===== config.mk =====
export PLATFORM = ihp-sg13g2
export DESIGN_NAME = embedded_system_nios2_qsys_0_mul_seq
export DESIGN_NICKNAME = d
export VERILOG_FILES = /design/src/rtl/embedded_system_nios2_qsys_0_mul_seq.sv
export SDC_FILE = /design/constraint.sdc
export NUM_CORES = 1
export LEC_CHECK = 0
export BUFFER_PORTS_ARGS = -buffer_cell sg13g2_buf_2
export CORE_MARGIN = 20
export CORE_UTILIZATION = 35
export DETAILED_ROUTE_END_ITERATION = 8
export PLACE_DENSITY = 0.57
export SLEW_MARGIN = 40
export SYNTH_ARGS = -nofsm -noshare
export SYNTH_HDL_FRONTEND = slang
export SYNTH_SLANG_ARGS = --single-unit

===== constraint.sdc =====
create_clock -name clk -period 8.62 [get_ports clk]
set_clock_uncertainty 0.15 [all_clocks]
set_input_delay 0.431 -clock clk [delete_from_list [all_inputs] [get_ports clk]]
set_output_delay 0.431 -clock clk [all_outputs]
set_load 0.005 [all_outputs]

===== src/rtl/embedded_system_nios2_qsys_0_mul_seq.sv =====
// Iterative multiplier for the Nios II multiply path: one 16x16 unsigned partial
// product per cycle, sign fix-up at the end, low or high half selected by op.
module embedded_system_nios2_qsys_0_mul_seq #(
  parameter int DATA_W = 32
) (
  input  logic              clk,
  input  logic              reset_n,
  input  logic              in_valid,
  output logic              in_ready,
  input  logic [1:0]        in_op,
  input  logic [DATA_W-1:0] in_a,
  input  logic [DATA_W-1:0] in_b,
  output logic              out_valid,
  input  logic              out_ready,
  output logic [DATA_W-1:0] out_result,
  output logic              busy
);
  localparam int N    = DATA_W / 16;
  localparam int CW   = (N > 1) ? $clog2(N) : 1;
  localparam int PW   = 2 * DATA_W;
  localparam logic [CW-1:0] LAST = CW'(N - 1);

  typedef enum logic [1:0] {IDLE, CALC, FIX, DONE} state_t;

  typedef struct packed {
    logic [1:0]        op;
    logic              neg;
    logic [DATA_W-1:0] mag_a;
    logic [DATA_W-1:0] mag_b;
  } req_t;

  state_t          state, state_nxt;
  req_t            req, req_nxt;
  logic [PW-1:0]   acc;
  logic [CW-1:0]   ci, cj;
  logic            last_pp;
  logic [31:0]     pp;
  logic [PW-1:0]   pp_sh;
  logic [PW-1:0]   prod;
  logic            sa, sb, na, nb;

  initial begin
    if (DATA_W < 16 || (DATA_W % 16) != 0)
      $fatal(1, "DATA_W must be a positive multiple of 16");
  end

  assign in_ready = (state == IDLE);
  assign busy     = (state != IDLE);
  assign last_pp  = (ci == LAST) && (cj == LAST);

  // Operand decode: only the flagged operands are treated as signed.
  always_comb begin
    sa = (in_op == 2'b01) || (in_op == 2'b10);
    sb = (in_op == 2'b01);
    na = sa & in_a[DATA_W-1];
    nb = sb & in_b[DATA_W-1];
    req_nxt.op    = in_op;
    req_nxt.neg   = na ^ nb;
    req_nxt.mag_a = na ? -in_a : in_a;
    req_nxt.mag_b = nb ? -in_b : in_b;
  end

  // The single 16x16 multiplier; chunk i of A times chunk j of B.
  always_comb begin
    pp    = {16'd0, req.mag_a[16*int'(ci) +: 16]} * {16'd0, req.mag_b[16*int'(cj) +: 16]};
    pp_sh = {{(PW-32){1'b0}}, pp} << (16 * (int'(ci) + int'(cj)));
    prod  = req.neg ? -acc : acc;
  end

  always_comb begin
    state_nxt = state;
    case (state)
      IDLE: if (in_valid)  state_nxt = CALC;
      CALC: if (last_pp)   state_nxt = FIX;
      FIX:                 state_nxt = DONE;
      DONE: if (out_ready) state_nxt = IDLE;
      default:             state_nxt = IDLE;
    endcase
  end

  always_ff @(posedge clk or negedge reset_n) begin
    if (!reset_n) state <= IDLE;
    else          state <= state_nxt;
  end

  always_ff @(posedge clk or negedge reset_n) begin
    if (!reset_n) begin
      req        <= '0;
      acc        <= '0;
      ci         <= '0;
      cj         <= '0;
      out_result <= '0;
      out_valid  <= 1'b0;
    end else begin
      case (state)
        IDLE: if (in_valid) begin
          req <= req_nxt;
          acc <= '0;
          ci  <= '0;
          cj  <= '0;
        end
        CALC: begin
          acc <= acc + pp_sh;
          if (last_pp) begin
            ci <= '0;
            cj <= '0;
          end else if (cj == LAST) begin
            cj <= '0;
            ci <= ci + 1'b1;
          end else begin
            cj <= cj + 1'b1;
          end
        end
        FIX: begin
          out_result <= (req.op == 2'b00) ? prod[DATA_W-1:0] : prod[PW-1:DATA_W];
          out_valid  <= 1'b1;
        end
        DONE: if (out_ready) out_valid <= 1'b0;
        default: ;
      endcase
    end
  end
endmodule


==> results.txt, run 1 <==
Non-Filler Instances - 4908
Die width - 430 µm
DR vias - 30.8k
Worst Hold Class - reg2reg
First-pass GRT wire length - 186 mm
Setup_tns - -0.0345 ns
Hold slack - 0.127 ns
Length of the first detailed-routing pass in iterations - 5
Seq/Total Area, Yosys - 15.5%
N_diodes - 0
Fin. max-slew vios - 0
Area Growth Syn to Fin - 6.33%
Final core utilization - 37.6%
FMAX - 116 MHz
CP Launch Point - cj
FP Rows - 102
Syn avg cell area - 11.7 µm²
CP peak stage delay - 0.26 ns
CP Capture Point - acc[63]
# IOs - 105
Slew @ Worst Pin - 0.610 ns
CTS Buf Count - 49
Clock sink count - 168
Synthesized instance count - 4536
Max FO, Critical Path - 8
CP arrival - 8.70 ns
Fin crit share - 100%
RSZ-0062 raised after global routing - true
Max Buffers Root-to-Sink - 3
Placed wire-length estimate - 101 mm
Synth Net Count - 4606
Average routed wire per standard cell - 25.0 µm
Metal2 Wirelength - 61.2 mm
Gr usage total - 8.28%
CTS root buf - buf_16
Min Tclk post-route - 8.65 ns
Routed Antenna Nets - 0
Max-fanout violation count - 1
Final Hold Viols - 0
Die H - 430 µm
Core Area - 150000 µm²
Yosys reg bits - 168
Final setup margin - -0.0328 ns
Most used DFF post-synth - dfrbpq_1
R2r startpoint - cj
Number of global-route vias before repair - 28.9k
Clock insertion delay at the later pin of the skew report - 0.32 ns
Synth warn - 1
Worst r2r path cells - 67
Total gr overflow - 0
Share of cells above drive strength 1 - 10.1%
Most used cell, CP - o21ai_1
H-tree depth - 5
Nets - 4972
Final setup fails - 2
DRC viols - 0
Worst setup path class - reg2reg
Tap Cells - 0
Worst relative slew slack - 75.7%
IO Port Bufs - 104
Crit path capture type - flop
Placed Instances - 4541
Distinct cells, synth - 43
Total Wirelength - 123 mm
CTS tree - built
Critical Path RT - 8.67 ns
Hold-fix buffers, CTS - 0
GPL Wtd Cong - 0.515
Status - complete, but fails checks
Failing checks - fanout limit, setup timing
CP Launch Type - flop
Initial DRC Count - 1844
R2r endpoint - acc[63]
Mapped Area - 53100 µm²
Die ar. - 185000 µm²
WL Metal4 - 5.29 mm
Initial antenna violation count - 0
Largest net degree at the start of global routing - 17
Max cap viols - 0
Worst-path clk slew - 0.03 ns
Metal3 routed WL - 56.3 mm
Slowest cell on crit path - mux2_2
Initial Utilization - 35.4%
FF-to-FF setup slack - -0.03 ns
Vias/cell - 6.28
-- flip-flops by register name, indices dropped and copies added (netlist names) --
register    cells
acc            64
ci              1
cj              1
out_result     32
out_valid       1
req            67
state           2
-- per-layer routing --
layer / share of wire (%) / track usage, %
Metal5: 0.043 / 0
Metal3: 46 / 14.1
Metal2: 50 / 19.3
Metal4: 4.3 / 0.165
-- synthesized netlist by cell type, types with 14 or more instances --
library cell / count / share of area, %
a21o_1: 131 / 3.1
a21oi_1: 270 / 4.6
a21oi_2: 20 / 0.55
a221oi_1: 53 / 1.4
a22oi_1: 97 / 2.0
and2_1: 107 / 1.8
and3_1: 23 / 0.55
and4_1: 19 / 0.52
buf_1: 276 / 3.8
buf_16: 14 / 1.2
buf_2: 93 / 1.6
buf_4: 84 / 2.3
buf_8: 70 / 3.1
dfrbpq_1: 168 / 15
inv_1: 111 / 1.1
mux2_1: 62 / 2.1
nand2_1: 724 / 9.9
nand2_2: 23 / 0.47
nand2b_1: 95 / 1.6
nand3_1: 122 / 2.1
nand3b_1: 37 / 0.88
nand4_1: 69 / 1.4
nor2_1: 286 / 3.9
nor2b_1: 70 / 1.2
nor3_1: 103 / 1.8
nor4_1: 25 / 0.51
o21ai_1: 585 / 10
or2_1: 66 / 1.1
or3_1: 41 / 0.98
xnor2_1: 432 / 12
xor2_1: 188 / 5.1
-- stage by stage --
stage          area, µm²  worst slack [ns]
2_1_floorplan      53100             0.843
3_3_place_gp       51200            -0.195
3_5_place_dp       51200            -0.315
4_1_cts            54400           -0.0141
5_1_grt            56500            -0.617
6_report           56500           -0.0328
-- cells in the final DEF (no fill, tap or decap), drive strengths merged, types with 122 or more instances in the layout --
cell and count:
xnor2 432, nand3 122, dfrbpq 168, a21oi 290, inv 134, buf 901, nor2 295, nand2 747
xor2 188, o21ai 585, a21o 136
-- critical path: cells and delay by family (launching register included) --
family | cells | cell delay (ns)
AND/OR/NAND/NOR | 15 | 1.80
AO/OA/AOI/OAI | 36 | 4.15
XOR/XNOR | 1 | 0.17
multiplexers | 3 | 0.68
buffers and inverters | 12 | 1.38
flip-flops | 1 | 0.24
-- worst min path at each step --
stage | start | endpoint | slack (ns) | depth (start not counted)
4_1_cts | in_a[31] | req[63] | 0.07 | 3
3_3_place_gp | out_result[4] | out_result[4] | 0.12 | 2
2_1_floorplan | req[13] | req[13] | 0.11 | 2
5_1_grt | in_a[31] | req[63] | 0.11 | 3
6_report | out_result[6] | out_result[6] | 0.13 | 2
3_5_place_dp | out_result[3] | out_result[3] | 0.13 | 2
-- area by class of cell --
cell class	instances	area (µm²)
fillers	10000	93600
clock buffers	49	2220
inverters	126	731
multi-input cells	3705	38200
clock inverters	8	43.5
repair buffers	852	7090
flip-flops and latches	168	8230
-- repair_timing --
action                                  4_1_cts  5_1_grt
cloned                                        0        0
endpoints found under the setup margin        4       10
pin swaps                                    57      229
gates resized for setup                      20      128
hold endpoints to repair                      0        0
setup buffers                               100      213
-- cell families after synthesis --
logic type	Yosys count	share of synthesized area, %
xor gates and xnor gates	620	16.9
and+or+nand+nor	1851	29.9
AOI/OAI and AO/OA	1161	21.8
DFF	168	15.5
buffers and inverters	663	13.3
muxes	73	2.53
Power of run 1 is left out: the tool's default activity adds up to more than one toggle a clock period on the data nets, which glitch-free logic cannot reach.
==> run 2: changes to the inputs <==
Settings changed: CORE_ASPECT_RATIO from default to 1.4.
==> results.txt, run 2 (synthesis gave the netlist of run 1 again) <==
Slowest cell on crit path - mux2_1
Core Area - 150000 µm² (+0.20%)
Routed Antenna Nets - 0 (unchanged)
Placed Instances - 4794 (+5.6%)
Max FFs per register - 67 (unchanged)
R2r endpoint - acc[63]
Crit path capture type - flop
First-pass GRT wire length - 195 mm (+4.7%)
Hold slack - 0.126 ns (-0.000567 ns)
Top flop regs - req: 67 flops, acc: 64 flops, out_result: 32 flops
Max-fanout violation count - 1 (unchanged)
RSZ-0062 raised after global routing - true
Die width - 369 µm (-14%)
Area Growth Syn to Fin - 9.47%
IO Port Bufs - 104 (unchanged)
DR vias - 32.1k (+4.1%)
Final Hold Viols - 0 (unchanged)
Status - complete, but fails checks
CTS root buf - buf_16
CP Launch Type - flop
Gr usage total - 8.88% (+0.60 points)
CTS Buf Count - 49 (unchanged)
Initial antenna violation count - 0 (unchanged)
Fin crit share - 101% (+0.19 points)
Length of the first detailed-routing pass in iterations - 5 (unchanged)
Clock sink count - 168 (unchanged)
Number of global-route vias before repair - 29.0k (+0.11%)
Max FO, Critical Path - 8 (unchanged)
FF-to-FF setup slack - -0.05 ns (-0.02 ns)
CTS tree - built
Fin. max-slew vios - 0 (unchanged)
Clock insertion delay at the later pin of the skew report - 0.37 ns (+0.05 ns)
Total gr overflow - 0 (unchanged)
Initial DRC Count - 2031 (+10%)
Biggest register - req
N_diodes - 0 (unchanged)
Final setup margin - -0.0490 ns (-0.0162 ns)
Worst Hold Class - reg2reg
Worst setup path class - reg2reg
Failing checks - fanout limit, setup timing
FMAX - 115 MHz (-0.19%)
Worst r2r path cells - 70 (+4.5%)
Initial Utilization - 35.3% (-0.070 points)
DRC viols - 0 (unchanged)
Die H - 501 µm (+17%)
Most used cell, CP - o21ai_1
H-tree depth - 5 (unchanged)
Critical Path RT - 8.72 ns (+0.05 ns)
Placed wire-length estimate - 109 mm (+8.1%)
Non-Filler Instances - 5070 (+3.3%)
Share of cells above drive strength 1 - 10.3% (+0.17 points)
CP peak stage delay - 0.26 ns (about the same)
Worst relative slew slack - 74.8% (-0.85 points)
Setup_tns - -0.0490 ns (-0.0145 ns)
R2r startpoint - cj
Max Buffers Root-to-Sink - 3 (unchanged)
Nets - 5134 (+3.3%)
Most frequent cells in the layout - buf_1, nand2_1, o21ai_1, xnor2_1, nor2_1
Total Wirelength - 130 mm (+6.0%)
Fill cells - 10.0k (+0.32%)
Tap Cells - 0 (unchanged)
Largest net degree at the start of global routing - 17 (unchanged)
Slew @ Worst Pin - 0.631 ns (+0.0213 ns)
GPL Wtd Cong - 0.524 (+1.7%)
Final setup fails - 1 (-1)
Max cap viols - 0 (unchanged)
CP arrival - 8.77 ns (+0.07 ns)
# IOs - 105 (unchanged)
CP Capture Point - acc[63]
CP Launch Point - cj
Die ar. - 185000 µm² (+0.24%)
Worst-path clk slew - 0.03 ns (about the same)
Commonest non-fill, non-tap cell in the layout - buf_1
FP Rows - 121 (+19%)
Min Tclk post-route - 8.67 ns (+0.0162 ns)
Average routed wire per standard cell - 25.7 µm (+2.7%)
Vias/cell - 6.32 (+0.76%)
==> run 2: cell types whose count changed in the layout (fill, tap and decap cells not counted), sizes merged <==
cell,before,now
dlygate4sd3,0,5
buf,901,1058
==> run 2: layout make-up <==
cell class                      count  area [µm²]  area share (%)
Multi-Input combinational cell   3705       38200            65.7
Sequential cell                   168        8230            14.2
Inverter                          126         733            1.26
Clock buffer                       49        2220            3.82
Timing Repair Buffer             1014        8720            15.0
Clock inverter                      8        43.5          0.0749
==> run 2: metal layers <==
layer / vias up / part of all wire (%) / global-route usage (%) / wire length, µm
Metal1: 16300 / - / - / -
Metal2: 14500 / 54 / 23.5 / 69800
Metal3: 1220 / 38 / 12.3 / 49700
Metal4: 11 / 8.3 / 0.890 / 10800
Metal5: - / 0.073 / 0 / 95
==> run 2: through the flow <==
stage	utilization [%]	worst slack (ns)	area, µm²
2_1_floorplan	-	0.843	53100
3_3_place_gp	35.5	-0.161	53300
3_5_place_dp	35.5	-0.205	53300
4_1_cts	37.1	0.00447	55700
5_1_grt	38.7	-0.438	58200
6_report	38.7	-0.0490	58200
==> run 2: critical path, delay by kind of cell, from the launching register on <==
kind	cells	cell delay [ns]
buf+inv	15	1.60
compound gates	35	4.21
xor+xnor	2	0.29
flops	1	0.19
mux	3	0.59
simple gates	15	1.58
==> run 2: repair_timing <==
item,in CTS,in global routing
setup buffers,16,203
hold endpoints to repair,0,5
setup endpoints to repair,2,9
resized for setup,3,168
pin swaps,10,255
hold buffers,0,5
==> run 2: worst min-delay path by stage <==
stage	endpoint	start	cells after the start
2_1_floorplan	req[13]	req[13]	2
3_3_place_gp	out_result[11]	out_result[11]	2
3_5_place_dp	out_result[7]	out_result[7]	2
4_1_cts	state[0]	in_valid	3
5_1_grt	req[32]	in_a[0]	2
6_report	out_result[28]	out_result[28]	2
Power of run 2 is left out for the same reason.
==> run 3: changes to the inputs <==
Settings changed: BUFFER_PORTS_ARGS -buffer_cell sg13g2_buf_2 to -buffer_cell sg13g2_buf_1, CORE_MARGIN 20 to 24.
==> results.txt, run 3 (synthesis gave the netlist of run 1 again) <==
Status - complete, but fails checks
Failing checks - fanout limit
Worst-path clk slew - 0.02 ns (about the same)
Die width - 377 µm (+2.2%)
Routed Antenna Nets - 0 (unchanged)
Share of cells above drive strength 1 - 7.98% (-2.3 points)
Die H - 509 µm (+1.6%)
Metal3 Track Usage GR - 12.0% (-0.30 points)
CP Launch Type - flop
Biggest register - req
Worst r2r path cells - 65 (-7.1%)
CTS tree - built
R2r startpoint - ci
Slowest cell on crit path - mux2_2
Clock insertion delay at the later pin of the skew report - 0.33 ns (-0.04 ns)
RSZ-0062 raised after global routing - true
IO Port Bufs - 104 (unchanged)
Average routed wire per standard cell - 25.7 µm (about the same)
Crit path capture type - flop
Total Wirelength - 131 mm (+0.20%)
Final setup fails - 0 (-1)
Worst relative slew slack - 73.2% (-1.6 points)
DRC viols - 0 (unchanged)
Max Buffers Root-to-Sink - 3 (unchanged)
Commonest non-fill, non-tap cell in the layout - buf_1
Number of global-route vias before repair - 28.8k (-0.71%)
R2r endpoint - acc[63]
CTS Buf Count - 49 (unchanged)
Max FO, Critical Path - 8 (unchanged)
Total gr overflow - 0 (unchanged)
Initial antenna violation count - 0 (unchanged)
CTS root buf - buf_16
Nets - 5141 (+0.14%)
Initial Utilization - 35.3% (-0.052 points)
Most frequent cells in the layout - buf_1, nand2_1, o21ai_1, xnor2_1, nor2_1
Fin. max-slew vios - 0 (unchanged)
GR Util Metal4 - 0.604% (-0.29 points)
Largest net degree at the start of global routing - 17 (unchanged)
DR vias - 31.9k (-0.42%)
Length of the first detailed-routing pass in iterations - 5 (unchanged)
CP peak stage delay - 0.25 ns (about the same)
Worst setup path class - reg2reg
Global routing's busiest layer - Metal2
CP arrival - 8.62 ns (-0.15 ns)
Critical path depth - 65 (-7.1%)
Final setup margin - 0.0608 ns (+0.110 ns)
Fin crit share - 99.3% (-1.3 points)
FP Rows - 121 (unchanged)
Die ar. - 192000 µm² (+3.8%)
Core Area - 151000 µm² (+0.15%)
# IOs - 105 (unchanged)
Clock sink count - 168 (unchanged)
Tap Cells - 0 (unchanged)
First-pass GRT wire length - 194 mm (-0.80%)
Worst Hold Class - reg2reg
Critical Path RT - 8.68 ns (-0.04 ns)
Max-fanout violation count - 1 (unchanged)
Max FFs per register - 67 (unchanged)
CP Capture Point - acc[63]
N_diodes - 0 (unchanged)
CP Launch Point - ci
Min Tclk post-route - 8.56 ns (-0.110 ns)
Initial DRC Count - 2067 (+1.8%)
Most used cell, CP - o21ai_1
GR Util Metal2 - 22.4% (-1.1 points)
Placed Instances - 4818 (+0.50%)
FMAX - 117 MHz (+1.3%)
WL Metal4 - 9.77 mm (-9.5%)
WP buf/inv - 11 (-4)
Pre-CTS setup slack - -0.0889 ns (+0.116 ns)
Top flop regs - req: 67 flops, acc: 64 flops, out_result: 32 flops
Slew @ Worst Pin - 0.672 ns (+0.0409 ns)
Placed wire-length estimate - 109 mm (-0.11%)
Worst path top cell family by delay - compound AO/OA/AOI/OAI gates
Max cap viols - 0 (unchanged)
Area Growth Syn to Fin - 8.86%
Non-Filler Instances - 5077 (+0.14%)
Final Hold Viols - 0 (unchanged)
Metal2 Wirelength - 69.9 mm (+0.21%)
Metal3 routed WL - 50.8 mm (+2.4%)
Vias/cell - 6.29 (-0.56%)
Hold-fix buffers, CTS - 0 (unchanged)
FF-to-FF setup slack - 0.06 ns (+0.11 ns)
Gr usage total - 8.48% (-0.39 points)
H-tree depth - 5 (unchanged)
GPL Wtd Cong - 0.516 (-1.6%)
## run 3: cell count changes in the layout (fill, tap and decap cells not counted), moves of 7 or more
| cell | change |
|---|---|
| nor3_1 | +7 |
| buf_2 | -101 |
| buf_8 | -12 |
| nor3_2 | -7 |
| buf_1 | +120 |
## run 3: worst min-delay path, stage by stage, from the launching register on
cell,delay [ns]
dfrbpq_1,0.17
nand2_1,0.03
o21ai_1,0.04
## run 3: layout make-up
| type | instances | area (µm²) |
|---|---|---|
| timing repair buffer | 1021 | 8440 |
| inverter | 126 | 733 |
| sequential | 168 | 8230 |
| fill | 10100 | 92800 |
| clock buffer | 49 | 2220 |
| multi-input combinational | 3705 | 38200 |
| clock inverter | 8 | 43.5 |
## run 3: layer usage
| metal | share of wire, % | vias up |
|---|---|---|
| Metal5 | 0.038 | - |
| Metal4 | 7.5 | 11 |
| Metal3 | 39 | 1097 |
| Metal2 | 54 | 14500 |
| Metal1 | - | 16300 |
## run 3: timing repair
item                       in CTS  in global routing
pin swaps                       9                220
gates resized for setup         2                139
setup buffers                  11                194
setup endpoints to repair       1                  9
## run 3: worst min-delay path by stage
| stage | start | endpoint | slack (ns) | depth (start not counted) |
|---|---|---|---|---|
| global route | out_ready | out_valid | 0.1 | 3 |
| CTS | in_a[13] | req[45] | 0.12 | 3 |
| finish | out_result[16] | out_result[16] | 0.13 | 2 |
| floorplan | req[13] | req[13] | 0.11 | 2 |
| detailed placement | out_result[17] | out_result[17] | 0.12 | 2 |
| global placement | out_result[9] | out_result[9] | 0.12 | 2 |
## run 3: stage by stage
| step | hold slack, ns | setup TNS (ns) | instance area (µm²) | util, % |
|---|---|---|---|---|
| floorplan | 0.112 | 0 | 53100 | - |
| global placement | 0.120 | -0.0221 | 53400 | 35.5 |
| detailed placement | 0.125 | -0.0889 | 53400 | 35.5 |
| CTS | 0.116 | 0 | 55800 | 37.0 |
| global route | 0.0983 | -1.62 | 57800 | 38.4 |
| finish | 0.126 | 0 | 57800 | 38.4 |
Power of run 3 is left out for the same reason.
